<file path="src/rtl/ws2812b_receiver_if.sv">
// Signal bundle between a WS2812B line decoder and its consumer.
// The decoder takes the raw line and drives the decoded words and status strobes.
interface ws2812b_receiver_if;
    logic        din;
    logic [23:0] rgb_data;
    logic        rgb_valid;
    logic [7:0]  led_index;
    logic        frame_done;
    logic        pulse_err;
    logic        busy;

    modport master (
        input  din,
        output rgb_data, rgb_valid, led_index, frame_done, pulse_err, busy
    );

    modport slave (
        output din,
        input  rgb_data, rgb_valid, led_index, frame_done, pulse_err, busy
    );
endinterface

</file>
<file path="src/rtl/ws2812b_receiver.sv">
// WS2812B single-wire decoder: classifies high pulses by width, assembles GRB words,
// presents them as RGB with a per-LED index, and detects the 50 us frame gap.
module ws2812b_receiver #(
    parameter int SYS_FREQ = 12_090_000
) (
    input  logic                clk,
    input  logic                rst,
    ws2812b_receiver_if.master  bus
);

    localparam logic [15:0] T_SPLIT    = 16'((SYS_FREQ * 6)  / 10_000_000);
    localparam logic [15:0] MIN_HIGH   = 16'((SYS_FREQ * 2)  / 10_000_000);
    localparam logic [15:0] MAX_HIGH   = 16'((SYS_FREQ * 15) / 10_000_000);
    localparam logic [15:0] RESET_TIME = 16'((SYS_FREQ * 50) / 1_000_000);

    typedef enum logic [1:0] {WAIT_GAP, IDLE, HIGH, LOW} state_t;

    state_t      state, state_n;
    logic        din_meta, din_sync, din_prev;
    logic        rise, fall;
    logic [15:0] hi_cnt, lo_cnt, hi_inc, lo_inc;
    logic [4:0]  bit_cnt;
    logic [23:0] sh;
    logic        start, shift, err, frame_end;

    logic [23:0] rgb_data_q;
    logic        rgb_valid_q, frame_done_q, pulse_err_q, busy_q;
    logic [7:0]  led_index_q;

    assign rise   = din_sync & ~din_prev;
    assign fall   = ~din_sync & din_prev;
    assign hi_inc = (hi_cnt == 16'hFFFF) ? hi_cnt : hi_cnt + 16'd1;
    assign lo_inc = (lo_cnt == 16'hFFFF) ? lo_cnt : lo_cnt + 16'd1;

    // din_meta may go metastable; only din_sync and later are used.
    always_ff @(posedge clk or posedge rst) begin
        if (rst) begin
            din_meta <= 1'b0;
            din_sync <= 1'b0;
            din_prev <= 1'b0;
        end else begin
            // NOTE: non-blocking so each flop takes the previous stage's old value,
            // giving a real three-stage pipeline rather than one wire.
            din_meta <= bus.din;
            din_sync <= din_meta;
            din_prev <= din_sync;
        end
    end

    always_ff @(posedge clk or posedge rst) begin
        if (rst) state <= WAIT_GAP;
        else     state <= state_n;
    end

    always_comb begin
        // NOTE: every signal written here gets a default first, so no path can
        // leave one unassigned and infer a latch.
        state_n   = state;
        start     = 1'b0;
        shift     = 1'b0;
        err       = 1'b0;
        frame_end = 1'b0;
        case (state)
            WAIT_GAP: if (!din_sync && lo_inc >= RESET_TIME) state_n = IDLE;
            IDLE: if (rise) begin
                start   = 1'b1;
                state_n = HIGH;
            end
            HIGH: if (fall) begin
                if (hi_cnt < MIN_HIGH) begin
                    err     = 1'b1;
                    state_n = WAIT_GAP;
                end else begin
                    shift   = 1'b1;
                    state_n = LOW;
                end
            end else if (hi_inc > MAX_HIGH) begin
                err     = 1'b1;
                state_n = WAIT_GAP;
            end
            // A rise on the gap's final cycle wins: it is the next bit, not a frame end.
            LOW: if (rise) begin
                state_n = HIGH;
            end else if (lo_inc >= RESET_TIME) begin
                frame_end = 1'b1;
                state_n   = IDLE;
            end
            default: state_n = WAIT_GAP;
        endcase
    end

    always_ff @(posedge clk or posedge rst) begin
        if (rst) begin
            hi_cnt       <= '0;
            lo_cnt       <= '0;
            bit_cnt      <= '0;
            sh           <= '0;
            rgb_data_q   <= '0;
            rgb_valid_q  <= 1'b0;
            frame_done_q <= 1'b0;
            pulse_err_q  <= 1'b0;
            busy_q       <= 1'b0;
            led_index_q  <= '0;
        end else begin
            rgb_valid_q  <= 1'b0;
            frame_done_q <= 1'b0;
            pulse_err_q  <= 1'b0;

            // Counters restart on the edge that opens their pulse.
            hi_cnt <= rise ? 16'd1 : (din_sync ? hi_inc : hi_cnt);
            lo_cnt <= din_sync ? 16'd0 : (fall ? 16'd1 : lo_inc);

            if (start) busy_q <= 1'b1;

            if (shift) begin
                sh      <= {sh[22:0], hi_cnt >= T_SPLIT};
                bit_cnt <= bit_cnt + 5'd1;
            end

            // Wire order is G,R,B; present as R,G,B.
            if (bit_cnt == 5'd24) begin
                rgb_valid_q <= 1'b1;
                rgb_data_q  <= {sh[15:8], sh[23:16], sh[7:0]};
                bit_cnt     <= '0;
            end

            if (rgb_valid_q && led_index_q != 8'hFF) led_index_q <= led_index_q + 8'd1;

            if (frame_end) begin
                frame_done_q <= 1'b1;
                pulse_err_q  <= (bit_cnt != 5'd0);
            end
            if (err) pulse_err_q <= 1'b1;

            if (err || frame_end) begin
                sh          <= '0;
                bit_cnt     <= '0;
                led_index_q <= '0;
                busy_q      <= 1'b0;
            end
        end
    end

    assign bus.rgb_data   = rgb_data_q;
    assign bus.rgb_valid  = rgb_valid_q;
    assign bus.led_index  = led_index_q;
    assign bus.frame_done = frame_done_q;
    assign bus.pulse_err  = pulse_err_q;
    assign bus.busy       = busy_q;

endmodule

</file>
<file path="src/flat_wrapper.sv">
// flat-port wrapper written by rule: the top's interface ports become plain ports
module ws2812b_receiver_flat 
#(
    parameter int SYS_FREQ = 12_090_000
)
  (clk, rst, bus_din, bus_rgb_data, bus_rgb_valid, bus_led_index, bus_frame_done, bus_pulse_err, bus_busy);
  ws2812b_receiver_if bus_i ();
  input  logic clk;
  input  logic rst;
  input wire logic [$bits(bus_i.din)-1:0] bus_din;
  output wire logic [$bits(bus_i.rgb_data)-1:0] bus_rgb_data;
  output wire logic [$bits(bus_i.rgb_valid)-1:0] bus_rgb_valid;
  output wire logic [$bits(bus_i.led_index)-1:0] bus_led_index;
  output wire logic [$bits(bus_i.frame_done)-1:0] bus_frame_done;
  output wire logic [$bits(bus_i.pulse_err)-1:0] bus_pulse_err;
  output wire logic [$bits(bus_i.busy)-1:0] bus_busy;
  assign bus_i.din = bus_din;
  assign bus_rgb_data = bus_i.rgb_data;
  assign bus_rgb_valid = bus_i.rgb_valid;
  assign bus_led_index = bus_i.led_index;
  assign bus_frame_done = bus_i.frame_done;
  assign bus_pulse_err = bus_i.pulse_err;
  assign bus_busy = bus_i.busy;
  ws2812b_receiver #(.SYS_FREQ(SYS_FREQ)) u_core (.clk(clk), .rst(rst), .bus(bus_i));
endmodule
</file>
<file path="config.mk">
export PLATFORM = ihp-sg13g2
export DESIGN_NAME = ws2812b_receiver_flat
export DESIGN_NICKNAME = d
export VERILOG_FILES = /design/src/rtl/ws2812b_receiver_if.sv /design/src/rtl/ws2812b_receiver.sv /design/src/flat_wrapper.sv
export SDC_FILE = /design/constraint.sdc
export NUM_CORES = 1
export LEC_CHECK = 0
export CAP_MARGIN = 20
export CORE_MARGIN = 20
export CORE_UTILIZATION = 50
export CTS_BUF_LIST = sg13g2_buf_16
export DETAILED_ROUTE_END_ITERATION = 10
export DONT_BUFFER_PORTS = 1
export PLACE_DENSITY_LB_ADDON = 0.1
export SYNTH_ARGS = -nofsm -noshare
export SYNTH_HDL_FRONTEND = slang
export SYNTH_SLANG_ARGS = --single-unit
</file>
<file path="constraint.sdc">
create_clock -name clk -period 2.65 [get_ports clk]
set_clock_uncertainty 0.2 [all_clocks]
set_input_delay 0.265 -clock clk [delete_from_list [all_inputs] [get_ports clk]]
set_output_delay 0.265 -clock clk [all_outputs]
set_load 0.005 [all_outputs]
</file>
==> flow_summary.toml, run 1 <==
[outcome]
result_of_the_run = "finished with violations"
violated_checks = "max-fanout violations"

[detailed_routing]
wl_metal4_um = 196
metal3_length_um = 6100
route.detailed.drc = 0
detail_route.iter0.violations = 105
wl_metal2_um = 6640
route.final.wire_length_um = 12900
avgViaCountPerCell = 6.67
routed_wire_length_per_instance_um = 26.2
number_of_search_and_repair_iterations_in_the_first_detailed_routing_pass = 4
ant_nets = 0
total_number_of_vias = 3289

[floorplanning]
die-area_sq_um = 29700
initial_core_util_pct = 51.7
core.rowCount = 34
core_sq_um = 17000
tapcell.inserted = 0
num_io_pins = 39
floorplan.die.height_um = 172
die_w_um = 172

[worst_setup_path]
timing.critical_path.fanout_max = 8
endpoint_kind = "flip-flop"
worstSetupPathType = "flip-flop to flip-flop"
critical_path.most_common_cell = "buf_1"
critPathBufInv = 3
crit_path_start_kind = "flip-flop"
slowest_stage = "dfrbpq_1"
worst_ep_arrival_time_ns = 1.73
critical_path.top_delay_family = "buffers and inverters"
critical_path.cell_chain = "nor4_2, nand4_1, buf_1, a221oi_1, a21o_2, buf_2, buf_1, a21oi_1"
timing.critical_path.depth = 8
reg2reg_setup_slack_ns = 0.80
reg2reg_depth = 8
slowest_delay_ns = 0.22
worst-endpoint-required_ns = 2.53

[finish]
fillCellCount = 854
growth_of_design_area_from_synthesis_to_finish_pct = 8.34
area.sequential_sq_um = 5000
multi_input_area_sq_um = 3290
final_nets = 488
post_route_cells_drive_above_1_share_pct = 10.1
antenna_cells = 0
layout.cell_area.non_filler_sq_um = 9500
layout_cells_excl_fill = 493

[cts]
htree_levels = 4
cts_tree = "done"
maximum_clock_insertion_buffer_count = 2
worst_setup_hold_path_clk_slew_ns = 0.03
clock_tree.root_cell = "buf_16"
inserted_clock_buffers = 17
post-cts-setup-buffers = 0
clk_latency_ns = 0.22
numClockSinks = 102

[synth]
postSynthCellCount = 456
synth.top_cell.area_share_pct = 57.0
syn_avg_cell_area_sq_um = 19.2
yosys.area.top_type = "dfrbpq_1"
net_count_after_synthesis = 459
synth-compound-area-share_pct = 10.0
synthesis.area_sq_um = 8770
synthSimpleGateAreaFrac_pct = 19.8
synth.yosys.warnings = 1
synth.area.top_cells = "dfrbpq_1 (57%), mux2_1 (5.2%), nand2_1 (5.1%), a21oi_1 (3.9%), a21oi_2 (3.3%)"
post_synthesis_mux_area_share_pct = 5.17
xor_xnor_share_of_the_synthesized_area_pct = 2.48
ys_seq_area_share_pct = 57.0
synth-seq-cells = 102
post_synth_num_cell_types = 35
combinational_family_with_the_most_area_after_synthesis = "simple AND/OR/NAND/NOR gates"

[place]
detailedPlace.worstSlack_ns = 0.802
finalWeightedCongestion = 0.479
hpwlAfterDp_um = 9420
buffer_ports.inserted = 0
numPlacedInstances = 464
place_area_sq_um = 8640

[timing]
setup_viol_count_final = 0
totalNegativeSetupSlack_ns = 0
min_period_over_period_pct = 69.8
relSlewSlack_pct = 88.5
fmaxAchievable_mhz = 541
finalHoldViolCount = 0
slew_viol_final = 0
grt_setup_unrepaired = "false"
fanout_violations = 1
period_minus_slack_ns = 1.85
tightest_slew_ns = 0.288
finalWorstSetupSlack_ns = 0.800

[pwr]
powerDensity_nw_per_um2 = 377
static-leakage-power_uw = 0.530
vdd_ir_drop_max_mv = 4.20

[worst_hold_path]
timing.hold.worst.class = "flip-flop to flip-flop"
worst_hold_path.num_cells = 2

[grt]
grt_first_pass_wirelength_um = 21200
grtUsageTotal_pct = 6.16
antenna_found_initial = 0
grt_overflow = 0
grt_max_degree = 17
grt_pass1_vias = 3446

[job]
timing.max_cap.violations = 0
## logic make-up after synthesis
group / count (synthesis)
buf+inv: 44
mux: 25
compound gates: 80
xor+xnor: 15
simple gates: 190
flops: 102
## sequential cells by signal (all words and copies together), names as in the netlist
name / cells
u_core.bus.rgb_data: 24
u_core.bus.rgb_valid: 1
u_core.din_sync: 1
u_core.bus.frame_done: 1
u_core.din_meta: 1
u_core.lo_cnt: 16
u_core.bus.pulse_err: 1
u_core.bit_cnt: 5
u_core.din_prev: 1
u_core.hi_cnt: 16
u_core.sh: 24
u_core.state: 2
u_core.bus.led_index: 8
u_core.bus.busy: 1
## cells in the mapped netlist (all sizes together)
cell and n:
a21o 4, a21oi 58, a221oi 4, a22oi 4, and2 14, and3 6
and4 8, buf 29, dfrbpq 102, inv 15, mux2 25, nand2 63
nand2b 3, nand3 22, nand4 9, nor2 26, nor2b 7, nor3 21
nor4 5, o21ai 10, or2 3, or3 3, xnor2 6, xor2 9
## repair_timing
| action | 4_1_cts | 5_1_grt |
|---|---|---|
| gates resized for setup | 0 | 0 |
| endpoints found under the hold margin | 2 | 0 |
| hold buffers | 2 | 0 |
## final timing paths
check | startpoint | endpoint
min | u_core.sh[20] | u_core.sh[21]
max in group asynchronous | rst | u_core.bus.led_index[6]
max | u_core.hi_cnt[8] | u_core.sh[1]
max reg2reg | u_core.hi_cnt[8] | u_core.sh[1]
min reg2reg | u_core.sh[20] | u_core.sh[21]
min in group asynchronous | rst | u_core.din_prev
## final cells by class
type	count	share of cell area, %
sequential	102	52.6
clock buffer	17	8.12
multi-input combinational	310	34.6
clock inverter	10	0.573
inverter	15	0.859
timing repair buffer	39	3.21
## stage by stage
step / hold slack (ns) / util, % / total power [uW]
floorplan: -0.0164 / - / 2200
global placement: -0.0120 / 50.9 / 2200
detailed placement: -0.0141 / 50.9 / 2200
CTS: 0.108 / 56.0 / 3600
global route: 0.0943 / 56.0 / 3670
finish: 0.105 / 56.0 / 3580
## metal layers
metal	part of all wire, %	up-vias	global-route usage (%)
Metal1	-	1724	-
Metal2	51	1518	14.9
Metal3	47	47	10.2
Metal4	1.5	0	0
Metal5	0	-	0
## placed cells by master, fill, tap and decap left out, drive strengths merged
cell type,count
xnor2,6
dlygate4sd3,2
nand2b,3
o21ai,10
a21o,4
or2,3
buf,54
nand4,9
inv,25
and4,8
nand3,22
nor2,26
and3,6
mux2,25
a22oi,4
a221oi,4
or3,3
nand2,63
xor2,9
nor4,5
dfrbpq,102
nor2b,7
a21oi,58
and2,14
nor3,21
## worst reg2reg max path, stage by stage, from the launching register on
cell	delay, ns
dfrbpq_1	0.22
nor4_2	0.17
nand4_1	0.16
buf_1	0.18
a221oi_1	0.22
a21o_2	0.17
buf_2	0.14
buf_1	0.20
a21oi_1	0.07
## report_power, final
| group | total [uW] | internal [uW] | switching (uW) |
|---|---|---|---|
| Clock | 1390 | 937 | 455 |
| Sequential | 2120 | 2100 | 15.5 |
| Combinational | 70.5 | 22.8 | 47.6 |
Power figures use the tool's default switching activity.
==> inputs of run 2 (changes only) <==
Clock period 2.65 ns to 1.5 ns, I/O delays scaled along.
==> run 2 against run 1 <==
  * First-iteration DRC count increased by 34%
  * Largest cell class unchanged
  * Design area up 5.7%
  * Highest routed layer unchanged
  * Combinational power up 120%
  * The run still ends with max-fanout violations unresolved
  * Critical path depth down 1
  * Total power is 77% higher
  * Critical endpoint is now u_core.sh[15]
  * Cell count up 9.1%
==> flow_summary.toml, run 2 (synthesized netlist as in run 1, its figures left out) <==
[outcome]
violated_checks = "max-fanout violations"
result_of_the_run = "finished with violations"

[worst_setup_path]
timing.critical_path.fanout_max = 8
crit_path_start_kind = "flip-flop"
endpoint_kind = "flip-flop"
worstSetupPathType = "flip-flop to flip-flop"
worst_ep_arrival_time_ns = 1.36
worst-endpoint-required_ns = 1.39

[cts]
htree_levels = 4
clock_tree.root_cell = "buf_16"
clk_latency_ns = 0.21
numClockSinks = 102
inserted_clock_buffers = 17
worst_setup_hold_path_clk_slew_ns = 0.03
cts_tree = "done"
maximum_clock_insertion_buffer_count = 2

[finish]
layout_cells_excl_fill = 538
final_common_cell = "dfrbpq_1"
antenna_cells = 0
post_route_cells_drive_above_1_share_pct = 14.3
growth_of_design_area_from_synthesis_to_finish_pct = 14.5
multi_input_area_sq_um = 3310
layout.cells.most_common_list = "dfrbpq_1 (101), nand2_1 (61), buf_1 (57)"
fillCellCount = 838
final_nets = 533
area.sequential_sq_um = 5000

[timing]
fmaxAchievable_mhz = 682
fanout_violations = 1
slew_viol_final = 0
relSlewSlack_pct = 89.5
period_minus_slack_ns = 1.47
tightest_slew_ns = 0.264
grt_setup_unrepaired = "true"
finalWorstSetupSlack_ns = 0.0334
setup_viol_count_final = 0
finalHoldViolCount = 0
min_period_over_period_pct = 97.8

[grt]
grt_first_pass_wirelength_um = 21600
grtUsageTotal_pct = 6.29
grt_pass1_vias = 3582
antenna_found_initial = 0
grt_max_degree = 17
grt_overflow = 0

[pwr]
static-leakage-power_uw = 0.507
powerDensity_nw_per_um2 = 630
vdd_ir_drop_max_mv = 10.3

[floorplanning]
die_w_um = 172
core_sq_um = 17000
core.rowCount = 34
initial_core_util_pct = 51.7
num_io_pins = 39
floorplan.die.height_um = 172
die-area_sq_um = 29700
tapcell.inserted = 0

[detailed_routing]
routed_wire_length_per_instance_um = 24.5
detail_route.iter0.violations = 141
route.detailed.drc = 0
number_of_search_and_repair_iterations_in_the_first_detailed_routing_pass = 4
route.final.wire_length_um = 13200
total_number_of_vias = 3398
ant_nets = 0
avgViaCountPerCell = 6.32

[job]
timing.max_cap.violations = 0

[place]
finalWeightedCongestion = 0.474
hpwlAfterDp_um = 9880
detailedPlace.worstSlack_ns = 0.0235
buffer_ports.inserted = 0
numPlacedInstances = 504

[worst_hold_path]
timing.hold.worst.class = "flip-flop to flip-flop"
==> run 2: cell count changes in the layout (fill, tap and decap cells not counted), sizes merged <==
cell,previous run,this run
buf,54,98
dlygate4sd3,2,3
==> run 2: cell type report <==
type | instances | area share (%)
clock buffer | 17 | 7.68
clock inverter | 10 | 0.542
inverter | 15 | 0.832
multi-input combinational | 310 | 33.0
sequential | 102 | 49.8
timing repair buffer | 84 | 8.13
==> run 2: worst max-delay path, cell delays in order (launching register included) <==
cell and delay [ns]:
dfrbpq_1 0.18, nor4_2 0.17, nand4_1 0.19, a221oi_1 0.22, a21o_2 0.17, buf_8 0.11, buf_1 0.08, a21oi_2 0.03
==> run 2: what timing repair did <==
item	4_1_cts	5_1_grt
gates resized for setup	0	8
hold buffers	3	0
setup buffers	0	4
endpoints found under the hold margin	6	0
endpoints found under the setup margin	0	29
==> run 2: final timing paths <==
check / cells after the start / to / slack, ns / start
setup / recovery: 7 / u_core.sh[15] / 0.03 / u_core.hi_cnt[13]
hold / removal: 0 / u_core.din_prev / 0.09 / u_core.din_sync
setup reg to reg: 7 / u_core.sh[15] / 0.03 / u_core.hi_cnt[13]
hold reg to reg: 0 / u_core.din_prev / 0.09 / u_core.din_sync
max in group asynchronous: 5 / u_core.sh[10] / 0.21 / rst
min in group asynchronous: 2 / u_core.bus.rgb_data[3] / 0.33 / rst
==> run 2: per-stage QoR <==
step / utilization (%) / cell area, sq um / power, uW / setup TNS [ns] / hold slack [ns]
after CTS: 58.6 / 9940 / 6370 / 0 / 0.0943
after global placement: 53.4 / 9060 / 3900 / 0 / -0.0174
final: 59.2 / 10000 / 6330 / 0 / 0.0854
after detailed placement: 53.5 / 9070 / 3900 / 0 / -0.0174
after floorplan: - / 8770 / 3870 / 0 / -0.0178
after global routing: 59.2 / 10000 / 6500 / -0.208 / 0.116
==> run 2: metal layers <==
| layer | vias up | global-route usage (%) | wire (um) |
|---|---|---|---|
| Metal1 | 1813 | - | - |
| Metal2 | 1545 | 15.1 | 6940 |
| Metal3 | 40 | 10.6 | 6090 |
| Metal4 | 0 | 0 | 138 |
| Metal5 | - | 0 | 0 |
==> run 2: report_power, final <==
part	internal [uW]	switching, uW	total (uW)
Sequential	3710	13.3	3730
Combinational	57.2	101	158
Clock	1650	789	2440
Total	5420	903	6330
==> inputs of run 3 (changes only) <==
Settings changed: RECOVER_POWER from default to 25.
==> run 3 against run 2 <==
  * Fmax about the same
  * Routed wire length about the same
  * Setup slack worse by 0.0012 ns
  * Sequential share of layout area up 0.063 points
  * Largest cell class unchanged
  * Combinational power about the same
  * The flow still finishes with violations (max-fanout violations)
  * Largest power group unchanged
  * Register-to-register slack about the same
  * First-iteration DRC count down 16%
  * Die area unchanged
  * Cell count unchanged
==> flow_summary.toml, run 3 (synthesized netlist as in run 1, its figures left out) <==
[job]
timing.max_cap.violations = 0

[worst_setup_path]
r2r_start = "u_core.hi_cnt[13]"
worst_ep_arrival_time_ns = 1.36
worst-endpoint-required_ns = 1.39
r2r-end = "u_core.sh[15]"
timing.critical_path.fanout_max = 8
critical_path.top_delay_family = "compound AO/OA/AOI/OAI gates"
timing.critical_path.depth = 7
worstSetupPathType = "flip-flop to flip-flop"
crit_path_start_kind = "flip-flop"
slowest_delay_ns = 0.22
crit_start = "u_core.hi_cnt[13]"
reg2reg_depth = 7
reg2reg_setup_slack_ns = 0.03
critPathBufInv = 2
critical_path.cell_chain = "nor4_2, nand4_1, a221oi_1, a21o_2, buf_8, buf_1, a21oi_2"
slowest_stage = "a221oi_1"
endpoint_kind = "flip-flop"

[grt]
grtUsageTotal_pct = 6.29
grt_max_degree = 17
grt_first_pass_wirelength_um = 21600
antenna_found_initial = 0
grt_pass1_vias = 3582
grt_overflow = 0

[finish]
antenna_cells = 0
post_route_cells_drive_above_1_share_pct = 13.6
final_nets = 533
fillCellCount = 839
layout.cell_area.non_filler_sq_um = 10000
final_common_cell = "dfrbpq_1"
layout.cells.most_common_list = "dfrbpq_1 (101), nand2_1 (61), buf_1 (60)"
finish.utilization_pct = 59.1
growth_of_design_area_from_synthesis_to_finish_pct = 14.3

[detailed_routing]
ant_nets = 0
route.detailed.drc = 0
total_number_of_vias = 3415
detail_route.iter0.violations = 118
routed_wire_length_per_instance_um = 24.5
avgViaCountPerCell = 6.35
number_of_search_and_repair_iterations_in_the_first_detailed_routing_pass = 4
route.final.wire_length_um = 13200

[timing]
relSlewSlack_pct = 89.4
tightest_slew_ns = 0.265
setup_viol_count_final = 0
hold-worst-slack_ns = 0.0848
slew_viol_final = 0
totalNegativeSetupSlack_ns = 0
finalHoldViolCount = 0
fmaxAchievable_mhz = 681
fanout_violations = 1
grt_setup_unrepaired = "true"
period_minus_slack_ns = 1.47
min_period_over_period_pct = 97.9

[outcome]
result_of_the_run = "finished with violations"
violated_checks = "max-fanout violations"

[cts]
clk_latency_ns = 0.21
cts_tree = "done"
numClockSinks = 102
worst_setup_hold_path_clk_slew_ns = 0.03
inserted_clock_buffers = 17
maximum_clock_insertion_buffer_count = 2
clock_tree.root_cell = "buf_16"
htree_levels = 4

[worst_hold_path]
origin_of_the_worst_min_delay_path = "u_core.din_sync"
timing.hold.worst.class = "flip-flop to flip-flop"
worst_hold_path.num_cells = 0
worstHoldEndpoint = "u_core.din_prev"

[pwr]
powerDensity_nw_per_um2 = 631
vdd_ir_drop_max_mv = 10.3
total_power_uw = 6330
static-leakage-power_uw = 0.507

[floorplanning]
core_sq_um = 17000
initial_core_util_pct = 51.7
num_io_pins = 39
tapcell.inserted = 0
core.rowCount = 34
die_w_um = 172
die-area_sq_um = 29700
floorplan.die.height_um = 172

[place]
finalWeightedCongestion = 0.474
place_area_sq_um = 9070
hpwlAfterDp_um = 9880
buffer_ports.inserted = 0
run 3: area by class of cell:
cell class	instances	area, sq um	area share, %
flip-flops and latches	102	5000	49.9
multi-input cells	310	3310	33.0
repair buffers	84	806	8.04
clock buffers	17	771	7.69
inverters	15	81.6	0.814
clock inverters	10	54.4	0.543
run 3: where the power goes:
group	internal, uW	switching (uW)
Combinational	55.7	101
Clock	1650	791
Sequential	3710	13.2
Total	5420	905
run 3: worst register-to-register path: cells and delay by family, from the launching register on:
kind | cells | stage delay (ns)
and+or+nand+nor | 2 | 0.36
AOI/OAI and AO/OA | 3 | 0.42
DFF | 1 | 0.18
buffers and inverters | 2 | 0.20
run 3: routing by layer:
metal	track usage [%]	vias to the layer above	routed length, um
Metal2	15.1	1554	6960
Metal1	-	1814	-
Metal5	0	-	0
Metal3	10.6	45	6100
Metal4	0	2	107
run 3: worst max-delay path by stage:
stage,to,slack (ns)
floorplan,u_core.bit_cnt[0],0.05
global placement,u_core.sh[20],0.07
detailed placement,u_core.sh[21],0.02
CTS,u_core.sh[10],0.02
global route,u_core.sh[15],-0.03
finish,u_core.sh[15],0.03
run 3: per-stage QoR:
step | std cells | setup slack, ns
global placement | 503 | 0.0691
finish | 538 | 0.0322
floorplan | 456 | 0.0500
detailed placement | 504 | 0.0235
CTS | 534 | 0.0163
global route | 538 | -0.0256
run 3: repair_timing:
item | in CTS | in global routing
hold buffers | 3 | 0
resized for setup | 0 | 8
setup endpoints to repair | 0 | 29
setup buffers | 0 | 4
hold endpoints to repair | 6 | 0
